File: config.mk
export PLATFORM = ihp-sg13g2
export DESIGN_NAME = wb_trap_ctrl
export DESIGN_NICKNAME = d
export VERILOG_FILES = /design/src/rtl/wb_trap_ctrl.sv
export SDC_FILE = /design/constraint.sdc
export NUM_CORES = 1
export LEC_CHECK = 0
export ABC_CLOCK_PERIOD_IN_PS = 3650
export BUFFER_PORTS_ARGS = -buffer_cell sg13g2_buf_1
export CORE_MARGIN = 22
export CORE_UTILIZATION = 45
export CTS_CLUSTER_SIZE = 4
export DETAILED_ROUTE_END_ITERATION = 16
export GPL_TIMING_DRIVEN = 0
export PLACE_DENSITY_LB_ADDON = 0.05
export SKIP_LAST_GASP = 1
export SYNTH_ARGS = -nofsm -noshare
export SYNTH_HDL_FRONTEND = slang
export SYNTH_SLANG_ARGS = --single-unit
File: constraint.sdc
create_clock -name clk_i -period 3.65 [get_ports clk_i]
set_input_delay 0.365 -clock clk_i [delete_from_list [all_inputs] [get_ports clk_i]]
set_output_delay 0.365 -clock clk_i [all_outputs]
set_load 0.1 [all_outputs]
File: src/rtl/wb_trap_ctrl.sv
// wb_trap_ctrl: write-back trap controller.
// Prioritises interrupts, exceptions and MRET; kills the retiring write and
// captures mcause/mtval/mepc. It then flushes younger stages for FLUSH_CYCLES
// cycles and redirects fetch through a valid/ready handshake.
// Optional build macro: WB_TRAP_VECTORED_EN enables vectored interrupt targets
// (mtvec mode 2'b01). Without it the controller is direct mode only.
module wb_trap_ctrl #(
    parameter int XLEN         = 32,
    parameter int NUM_IRQ      = 3,
    parameter int FLUSH_CYCLES = 3
) (
    input  logic               clk_i,
    input  logic               rst_i,
    input  logic               retire_valid_i,
    input  logic [XLEN-1:0]    pc_i,
    input  logic [31:0]        instruction_i,
    input  logic [XLEN-1:0]    mem_addr_i,
    input  logic               e_inst_addr_mis_i,
    input  logic               e_illegal_inst_i,
    input  logic               e_break_i,
    input  logic               e_ecall_i,
    input  logic               e_ld_addr_mis_i,
    input  logic               e_st_addr_mis_i,
    input  logic               is_mret_i,
    input  logic [NUM_IRQ-1:0] irq_i,
    input  logic [NUM_IRQ-1:0] mie_i,
    input  logic               mstatus_mie_i,
    input  logic [XLEN-1:0]    mtvec_i,
    input  logic [XLEN-1:0]    mepc_i,
    output logic               kill_o,
    output logic               csr_we_o,
    output logic               mret_o,
    output logic [XLEN-1:0]    mcause_o,
    output logic [XLEN-1:0]    mtval_o,
    output logic [XLEN-1:0]    mepc_o,
    output logic               flush_o,
    output logic               busy_o,
    output logic               redirect_valid_o,
    output logic [XLEN-1:0]    redirect_pc_o,
    input  logic               redirect_ready_i
);

    localparam int CW = $clog2(FLUSH_CYCLES + 1);

    typedef enum logic [1:0] {IDLE, FLUSH, REDIRECT} state_t;

    state_t          state;
    logic [CW-1:0]   cnt;

    logic [NUM_IRQ-1:0] irq_pend;
    logic               irq_any;
    logic               exc_any;
    logic               trap_take;
    logic               mret_take;
    logic [XLEN-1:0]    trap_cause;
    logic [XLEN-1:0]    trap_tval;
    logic [XLEN-1:0]    trap_base;
    logic [XLEN-1:0]    trap_target;

    // Interrupt cause code: MEI > MSI > MTI > local lines, lowest index first.
    function automatic logic [XLEN-1:0] irq_code(input logic [NUM_IRQ-1:0] p);
        logic [XLEN-1:0] c;
        c = '0;
        if (p[2])      c = XLEN'(11);
        else if (p[0]) c = XLEN'(3);
        else if (p[1]) c = XLEN'(7);
        else begin
            // Descending scan so the lowest pending local line wins.
            for (int k = NUM_IRQ - 1; k >= 3; k--) begin
                if (p[k]) c = XLEN'(16 + k - 3);
            end
        end
        return c;
    endfunction

    assign irq_pend  = irq_i & mie_i & {NUM_IRQ{mstatus_mie_i}};
    assign irq_any   = |irq_pend;
    assign exc_any   = e_inst_addr_mis_i | e_illegal_inst_i | e_break_i |
                       e_ecall_i | e_ld_addr_mis_i | e_st_addr_mis_i;
    assign trap_take = (state == IDLE) && retire_valid_i && (irq_any || exc_any);
    assign mret_take = (state == IDLE) && retire_valid_i && is_mret_i &&
                       !irq_any && !exc_any;
    // MRET has no destination register, so only real traps kill the write.
    assign kill_o    = trap_take && !rst_i;
    assign trap_base = {mtvec_i[XLEN-1:2], 2'b00};

    // Cause and trap value selection: interrupt first, then exceptions in order.
    always_comb begin
        trap_cause = '0;
        trap_tval  = '0;
        if (irq_any) begin
            trap_cause           = irq_code(irq_pend);
            trap_cause[XLEN-1]   = 1'b1;
        end else if (e_inst_addr_mis_i) begin
            trap_cause = XLEN'(0);
            trap_tval  = pc_i;
        end else if (e_illegal_inst_i) begin
            trap_cause = XLEN'(2);
            trap_tval  = XLEN'(instruction_i);
        end else if (e_break_i) begin
            trap_cause = XLEN'(3);
            trap_tval  = pc_i;
        end else if (e_ecall_i) begin
            trap_cause = XLEN'(11);
        end else if (e_ld_addr_mis_i) begin
            trap_cause = XLEN'(4);
            trap_tval  = mem_addr_i;
        end else if (e_st_addr_mis_i) begin
            trap_cause = XLEN'(6);
            trap_tval  = mem_addr_i;
        end
    end

`ifdef WB_TRAP_VECTORED_EN
    // Vectored mode offsets interrupts by 4 x cause code; exceptions use base.
    always_comb begin
        trap_target = trap_base;
        if (irq_any && (mtvec_i[1:0] == 2'b01))
            trap_target = trap_base + {trap_cause[XLEN-3:0], 2'b00};
    end
`else
    logic unused_mtvec_mode;
    assign unused_mtvec_mode = ^mtvec_i[1:0];
    assign trap_target       = trap_base;
`endif

    // Trap sequencer: capture on entry, flush countdown, then redirect handshake.
    always_ff @(posedge clk_i or posedge rst_i) begin
        if (rst_i) begin
            state            <= IDLE;
            cnt              <= '0;
            csr_we_o         <= 1'b0;
            mret_o           <= 1'b0;
            flush_o          <= 1'b0;
            busy_o           <= 1'b0;
            redirect_valid_o <= 1'b0;
            redirect_pc_o    <= '0;
            mcause_o         <= '0;
            mtval_o          <= '0;
            mepc_o           <= '0;
        end else begin
            csr_we_o <= 1'b0;
            mret_o   <= 1'b0;
            unique case (state)
                IDLE: begin
                    if (trap_take || mret_take) begin
                        state         <= FLUSH;
                        cnt           <= CW'(FLUSH_CYCLES);
                        flush_o       <= 1'b1;
                        busy_o        <= 1'b1;
                        csr_we_o      <= trap_take;
                        mret_o        <= mret_take;
                        redirect_pc_o <= trap_take ? trap_target : mepc_i;
                        if (trap_take) begin
                            mcause_o <= trap_cause;
                            mtval_o  <= trap_tval;
                            mepc_o   <= pc_i;
                        end
                    end
                end
                FLUSH: begin
                    if (cnt == CW'(1)) begin
                        state            <= REDIRECT;
                        flush_o          <= 1'b0;
                        redirect_valid_o <= 1'b1;
                    end else begin
                        cnt <= cnt - CW'(1);
                    end
                end
                REDIRECT: begin
                    if (redirect_ready_i) begin
                        state            <= IDLE;
                        redirect_valid_o <= 1'b0;
                        busy_o           <= 1'b0;
                    end
                end
                default: state <= IDLE;
            endcase
        end
    end

endmodule

==> results.ini, run 1 <==
[yosys]
netlist_area_sq_mm = 0.00951
ys_seq_area_share_pct = 56.7
yosys_warnings = 1
ys_ff_latch = 110
synth_top_area_cell = dfrbpq_1
syn_avg_cell_area_sq_um = 19.1
synth_top_area_share_pct = 56.7
synth_ff_type = dfrbpq_1
yosys-top-cells-count = dfrbpq_1 (110), nand2_1 (100), a22oi_1 (67)
synthCells = 497
synthDistinctLibCells = 29
synth_area_leaders = dfrbpq_1 (57%), a22oi_1 (7.6%), nand2_1 (7.6%)
yosysMostFrequentCell = dfrbpq_1

[clock_tree]
clkLatencyLatePin_ps = 300
numCtsBuffers = 17
clk_pin_slew_ps = 30
tritoncts = built
cts-root-buf = buf_8
cts_resized = 0
cts_sinks = 110
cts.hold.buffers_added = 0
postCtsSetupRepairBufs = 0
clockBufferDepth = 2
cts_htree_levels = 4

[power_and_ir_drop]
p_int_mw = 3.70
p_comb_share_pct = 46.4
sw_frac_of_total_pct = 44.3
p_per_area_mw_per_mm2 = 517
seq_power_share_pct = 38.7
p_switching_mw = 2.94
design_power_total_mw = 6.65
pwr-share-clk_pct = 14.9
leakagePower_nw = 585
vdd_drop_max_mv = 4.58

[flow_run]
cap_viol_max_count = 0

[worst_hold_path]
worstHoldStart = redirect_ready_i
hold_path_class = in -> reg

[drt]
post_drt_via_cell_ratio = 5.60
drt_iter0_drc = 235
metal4_wirelength_um = 657
first_pass_iters = 4
post_drt_wl_per_cell_um = 31.9
drc = 0
ant_nets = 0
dr_wl_metal3_um = 13400
metal2_length_um = 13700
vias = 4879
routed_wirelength_um = 27800
routed.top_layer = Metal4

[sta]
setup-tns-final_ps = 0
clock-skew-final_ps = 3.65
drv_slew = 0
rsz0062_at_grt = no
worst_slew_pin_slew_ps = 458
fmax_mhz = 472
period_share_pct = 58.0
hold_viol = 0
final-setup-viol-count = 0
drv_fanout = 1
min_period_ps = 2120
maxSlewHeadroom_pct = 81.7

[setup_path]
r2r-start = state[0]
startpoint_type = primary input
cp.arrival_ps = 1750
crit_required_ps = 3280
end_kind = output pin
cp_slowest_cell = buf_1
cp_top_family = buffers and inverters
critical_path.max_stage_delay_ps = 300
startpoint = e_inst_addr_mis_i
critical_path.max_fanout = 8
cpMostUsedCell = buf_1
crit_path_cell_trace = buf_1 -> nor4_2 -> nand2_2 -> o21ai_1 -> buf_8 -> buf_8 -> buf_1 -> nor2_1 -> buf_1
worst-path-buf-inv = 5
critPathKind = in -> out

[cells_and_area]
final_area_sq_mm = 0.0128
utilization_pct = 61.7
drive_above_1_share_pct = 5.63
instances_no_fill = 871
n_fill_cell = 1076
areaGrowthSynthToFinish_pct = 35.1
antenna_cells = 0
final_net_count = 1049

[global_routing]
track_usage_pct = 10.2
grt_pass1_vias = 5280
gr-total-overflow = 0
antenna_found_initial = 0
grt_max_degree = 17
grt_pass1_wl_um = 40100

[status]
violations = fanout limit
outcome = finished, violations left

[die]
die_width_um = 189
dieArea_sq_mm = 0.0359
std_cell_rows = 38
taps = 0
floorplan.initialDensity_pct = 45.7
die_h_um = 189
fp.coreArea_sq_mm = 0.0208
pin_count = 312

[placed_design]
dp.cells = 851
port_buffers = 282
gp_congestion = 0.627
placed_cell_area_sq_mm = 0.0121
dp_hpwl_um = 23900

==> sequential cells by signal, indices dropped and copies added (netlist names) <==
signal	flops
csr_we_o	1
mepc_o	32
state	2
redirect_valid_o	1
mcause_o	5
mret_o	1
cnt	2
mtval_o	32
redirect_pc_o	32
flush_o	1
busy_o	1
==> cells in the final DEF, fill, tap and decap left out, types with 2 or more instances in the layout <==
cell type / netlist / final
and2_1: 2 / 2
a22oi_1: 67 / 67
buf_8: 5 / 6
a21o_1: 35 / 35
nand3b_1: 2 / 2
dfrbpq_1: 110 / 110
buf_1: 34 / 363
nor2b_1: 4 / 4
o21ai_1: 10 / 10
buf_2: 16 / 16
inv_1: 10 / 12
nand3_1: 6 / 6
mux2_1: 33 / 33
nor2_1: 9 / 9
buf_16: 6 / 22
nand2b_1: 2 / 2
tielo: 1 / 27
a21oi_1: 35 / 35
nand2_1: 100 / 100
==> metrics by stage <==
stage	hold slack, ps	worst slack [ps]
after global placement	273	426
after global routing	233	1410
after detailed placement	278	1510
after CTS	225	1510
final	242	1530
after floorplan	294	1190
==> cell families after synthesis <==
group | after synthesis | share of synthesized area [%]
AOI/OAI and AO/OA | 148 | 16.8
and+or+nand+nor | 131 | 10.7
DFF | 110 | 56.7
buffers and inverters | 73 | 9.31
muxes | 33 | 6.30
xor gates and xnor gates | 1 | 0.153
other | 1 | 0.0763
==> power groups by stage <==
| stage | sequential (mW) | combinational [mW] | clock, mW |
|---|---|---|---|
| 2_1_floorplan | 4.39 | 0.717 | 0 |
| 3_3_place_gp | 2.58 | 3.06 | 0 |
| 3_5_place_dp | 2.58 | 3.12 | 0 |
| 4_1_cts | 2.57 | 3.11 | 1.01 |
| 5_1_grt | 2.62 | 3.22 | 1.05 |
| 6_report | 2.57 | 3.09 | 0.991 |
==> area by class of cell <==
cell class | count | area [sq um] | area share (%)
Clock buffer | 17 | 749 | 5.83
Buffer | 62 | 797 | 6.20
Inverter | 11 | 88.9 | 0.692
Multi-Input combinational cell | 313 | 3230 | 25.1
Timing Repair Buffer | 329 | 2390 | 18.6
Clock inverter | 2 | 10.9 | 0.0847
Tie cell | 27 | 196 | 1.52
Sequential cell | 110 | 5390 | 41.9
==> routing by layer <==
metal | vias to the layer above | track usage [%]
Metal1 | 2536 | -
Metal5 | - | 0
Metal3 | 96 | 17.2
Metal4 | 0 | 0
Metal2 | 2247 | 24.5
==> path summary, 6_finish.rpt <==
kind,to,slack (ps),cells past startpoint
min in group asynchronous,redirect_pc_o[1],630,4
setup reg to reg,mtval_o[21],1950,10
setup / recovery,kill_o,1530,9
max in group asynchronous,redirect_pc_o[3],2460,6
hold reg to reg,redirect_pc_o[19],280,2
hold / removal,state[1],240,2
Note: power is estimated with default switching activity, not from simulation.
==> run 2, diff against run 1 <==
ABC_CLOCK_PERIOD_IN_PS = 1830   (was 3650)
CORE_UTILIZATION = 42   (was 45)
clock period = 1.83 ns   (was 3.65 ns; I/O delays follow)
==> results.ini, run 2 (same netlist as run 1, synthesis figures left out) <==
[die]
std_cell_rows = 39
fp.coreArea_sq_mm = 0.0221
die_width_um = 195
die_h_um = 195
dieArea_sq_mm = 0.0378
pin_count = 312
taps = 0
floorplan.initialDensity_pct = 43.0

[drt]
vias = 4965
post_drt_wl_per_cell_um = 32.8
drt_iter0_drc = 247
first_pass_iters = 5
ant_nets = 0
post_drt_via_cell_ratio = 5.71
drc = 0
routed_wirelength_um = 28500

[status]
violations = fanout limit
outcome = finished, violations left

[setup_path]
critical_path.max_fanout = 8
startpoint_type = flip-flop
crit_required_ps = 1650
critPathKind = reg -> out
cp.arrival_ps = 1510
end_kind = output pin

[cells_and_area]
areaGrowthSynthToFinish_pct = 35.2
drive_above_1_share_pct = 6.10
top_regs = mepc_o x32, mtval_o x32, redirect_pc_o x32
antenna_cells = 0
n_fill_cell = 1188
final_common_cell = buf_1
final_net_count = 1047
final_area_sq_mm = 0.0129
layout_common_cells = buf_1 (358), dfrbpq_1 (110), nand2_1 (100)

[sta]
rsz0062_at_grt = no
setup-tns-final_ps = 0
maxSlewHeadroom_pct = 81.6
worst_slew_pin_slew_ps = 462
drv_fanout = 1
drv_slew = 0
clock-skew-final_ps = 2.05
period_share_pct = 92.3
final-setup-viol-count = 0
min_period_ps = 1690
hold_viol = 0
fmax_mhz = 592

[worst_hold_path]
hold_path_class = in -> reg

[clock_tree]
clkLatencyLatePin_ps = 300
clockBufferDepth = 2
tritoncts = built
cts_sinks = 110
cts_htree_levels = 4
clk_pin_slew_ps = 30
postCtsSetupRepairBufs = 0
cts-root-buf = buf_8
numCtsBuffers = 17

[flow_run]
cap_viol_max_count = 0

[global_routing]
antenna_found_initial = 0
gr-total-overflow = 0
grt_max_degree = 17
track_usage_pct = 9.92
grt_pass1_vias = 5366
grt_pass1_wl_um = 41600

[placed_design]
port_buffers = 282
dp_hpwl_um = 24300
gp_congestion = 0.646
placed_cell_area_sq_mm = 0.0121

[power_and_ir_drop]
vdd_drop_max_mv = 9.83
p_per_area_mw_per_mm2 = 1030
leakagePower_nw = 664

## run 2: cell types whose count changed in the layout (fill, tap and decap cells not counted), sizes merged
cell	change
buf	-2
## run 2: repair_timing
action | 4_1_cts | 5_1_grt
gates resized for setup | 1 | 4
hold buffers | 0 | 0
setup endpoints to repair | 1 | 17
## run 2: final cells by class
class	instances	area, sq um	share of cell area (%)
timing repair buffer	327	2390	18.6
multi-input combinational	313	3230	25.1
buffer	62	797	6.20
sequential	110	5390	41.9
clock buffer	17	749	5.83
inverter	11	90.7	0.706
clock inverter	2	10.9	0.0847
tie	27	196	1.52
## run 2: metrics by stage
stage | util (%) | setup WS (ps) | hold WS (ps) | std cells | power (mW)
finish | 58.0 | 140 | 55.9 | 869 | 13.3
global route | 58.0 | 47.0 | 45.0 | 869 | 13.7
CTS | 57.9 | 20.2 | 34.4 | 868 | 13.4
detailed placement | 54.5 | -158 | 276 | 849 | 11.4
global placement | 53.1 | 4.36 | 274 | 805 | 11.2
floorplan | - | 264 | 264 | 523 | 10.2
## run 2: final timing paths
| check | cells after the start | slack [ps] | to | start |
|---|---|---|---|---|
| setup / recovery | 9 | 140 | kill_o | state[0] |
| hold / removal | 2 | 60 | state[1] | redirect_ready_i |
| setup reg to reg | 10 | 250 | mtval_o[12] | state[0] |
| hold reg to reg | 2 | 280 | redirect_pc_o[23] | redirect_pc_o[23] |
| max in group asynchronous | 5 | 910 | redirect_pc_o[27] | rst_i |
| min in group asynchronous | 3 | 360 | mtval_o[24] | rst_i |
## run 2: metal layers
| metal | vias up | global-route usage [%] | routed length (um) | share of wire [%] |
|---|---|---|---|---|
| Metal3 | 104 | 16.4 | 13500 | 48 |
| Metal4 | 2 | 0.325 | 888 | 3.1 |
| Metal1 | 2526 | - | - | - |
| Metal5 | - | 0 | 6 | 0.021 |
| Metal2 | 2333 | 23.8 | 14000 | 49 |
## run 2: power breakdown
part           total, mW  switching, mW  internal [mW]
logic               6.18           4.88           1.30
registers           5.13          0.344           4.79
clock network       1.99          0.683           1.31
total               13.3           5.91           7.39
## run 2: critical path, stage by stage, from the launching register on
cell and delay [ps]:
dfrbpq_1 230, nor2_1 110, and2_1 110, buf_2 110
o21ai_1 90, buf_8 130, buf_8 90, buf_2 110
nor2_1 100, buf_8 130
==> run 3, diff against run 2 <==
BUFFER_PORTS_ARGS = unset   (was -buffer_cell sg13g2_buf_1)
CORE_UTILIZATION = 45   (was 42)
DONT_BUFFER_PORTS = 1   (was unset)
GPL_TIMING_DRIVEN = 1   (was 0)
==> results.ini, run 3 (same netlist as run 1, synthesis figures left out) <==
[status]
violations = fanout limit
outcome = finished, violations left

[drt]
drt_iter0_drc = 206
metal2_length_um = 12300
vias = 3851
metal4_wirelength_um = 313
ant_nets = 0
drc = 0
post_drt_via_cell_ratio = 6.67
first_pass_iters = 4
routed_wirelength_um = 24500
dr_wl_metal3_um = 11900
post_drt_wl_per_cell_um = 42.5

[setup_path]
cp.arrival_ps = 1460
startpoint = state[0]
r2r_cells = 8
r2r-start = state[0]
endpoint = kill_o
r2r_setup_slack_ps = 330
startpoint_type = flip-flop
critical_path.max_fanout = 8
timing.rr.end = redirect_pc_o[19]
crit_required_ps = 1650
critPathKind = reg -> out
end_kind = output pin

[die]
fp.coreArea_sq_mm = 0.0208
floorplan.initialDensity_pct = 45.7
die_h_um = 189
pin_count = 312
die_width_um = 189
taps = 0
std_cell_rows = 38
dieArea_sq_mm = 0.0359

[placed_design]
placed_cell_area_sq_mm = 0.00954
dp.cells = 538
gp_congestion = 0.623
port_buffers = 0
pre_cts_ws_ps = 244
dp_hpwl_um = 20700

[clock_tree]
cts_htree_levels = 4
cts-root-buf = buf_8
clkLatencyLatePin_ps = 290
numCtsBuffers = 17
tritoncts = built
clockBufferDepth = 2
clk_pin_slew_ps = 30
cts_resized = 0
cts_sinks = 110

[sta]
worst_slack_ps = 189
clock-skew-final_ps = 2.37
min_period_ps = 1640
maxSlewHeadroom_pct = 80.9
worst_slew_pin_slew_ps = 479
fmax_mhz = 609
final-setup-viol-count = 0
drv_fanout = 1
period_share_pct = 89.7
hold_viol = 0
drv_slew = 0
setup-tns-final_ps = 0
rsz0062_at_grt = no

[cells_and_area]
layout_common_cells = dfrbpq_1 (110), nand2_1 (100), a22oi_1 (67)
final_net_count = 755
antenna_cells = 0
top_regs = mepc_o x32, mtval_o x32, redirect_pc_o x32
utilization_pct = 51.0
n_fill_cell = 1158
areaGrowthSynthToFinish_pct = 11.7
final_area_sq_mm = 0.0106
drive_above_1_share_pct = 6.24
final_common_cell = dfrbpq_1
regArea_sq_mm = 0.00539
instances_no_fill = 577
multi_input_area_sq_mm = 0.00323

[global_routing]
grt_pass1_wl_um = 34200
track_usage_pct = 8.92
gr-total-overflow = 0
antenna_found_initial = 0
grt_max_degree = 17
grt_pass1_vias = 4068

[worst_hold_path]
hold_path_class = in -> reg

[flow_run]
cap_viol_max_count = 0

[power_and_ir_drop]
vdd_drop_max_mv = 26.3
leakagePower_nw = 705
p_per_area_mw_per_mm2 = 1170

## run 3: worst min-delay path by stage
stage                                 from           endpoint  slack, ps  cells past startpoint
after floorplan           redirect_ready_i           state[1]        260                      1
after global routing            mepc_i[27]  redirect_pc_o[27]        0.7                      2
after CTS                         pc_i[20]         mepc_o[20]       0.08                      1
final                            is_mret_i   redirect_pc_o[1]         10                      2
after detailed placement  redirect_ready_i           state[1]        280                      1
after global placement    redirect_ready_i           state[1]        280                      1
## run 3: area by class of cell
class / instances / share of cell area [%]
clock buffer: 17 / 7.05
clock inverter: 2 / 0.102
inverter: 11 / 0.854
multi-input combinational: 313 / 30.4
sequential: 110 / 50.7
tie: 27 / 1.84
timing repair buffer: 97 / 9.03
## run 3: what timing repair did
| item | CTS | global route |
|---|---|---|
| setup buffers | 0 | 0 |
| hold buffers | 13 | 7 |
| endpoints found under the setup margin | 0 | 0 |
| endpoints found under the hold margin | 12 | 7 |
## run 3: stage by stage
step	power, mW	hold slack (ps)
6_report	12.5	13.9
5_1_grt	12.9	0.673
4_1_cts	12.6	0.0845
3_5_place_dp	10.6	281
3_3_place_gp	10.5	283
2_1_floorplan	10.2	264
## run 3: critical path, stage by stage, from the launching register on
cell	delay [ps]
dfrbpq_1	210
nor2_1	100
and2_1	190
o21ai_1	110
buf_8	130
buf_1	140
nor2_1	90
buf_4	180
## run 3: report_power, final
part	total (mW)	switching, mW	internal [mW]
clock	1.97	0.655	1.31
combinational	1.49	0.743	0.742
sequential	9.02	4.23	4.79
## run 3: layer usage
metal	part of all wire [%]	track usage (%)
Metal3	49	15.5
Metal4	1.3	0
Metal2	50	20.7
Metal5	0	0
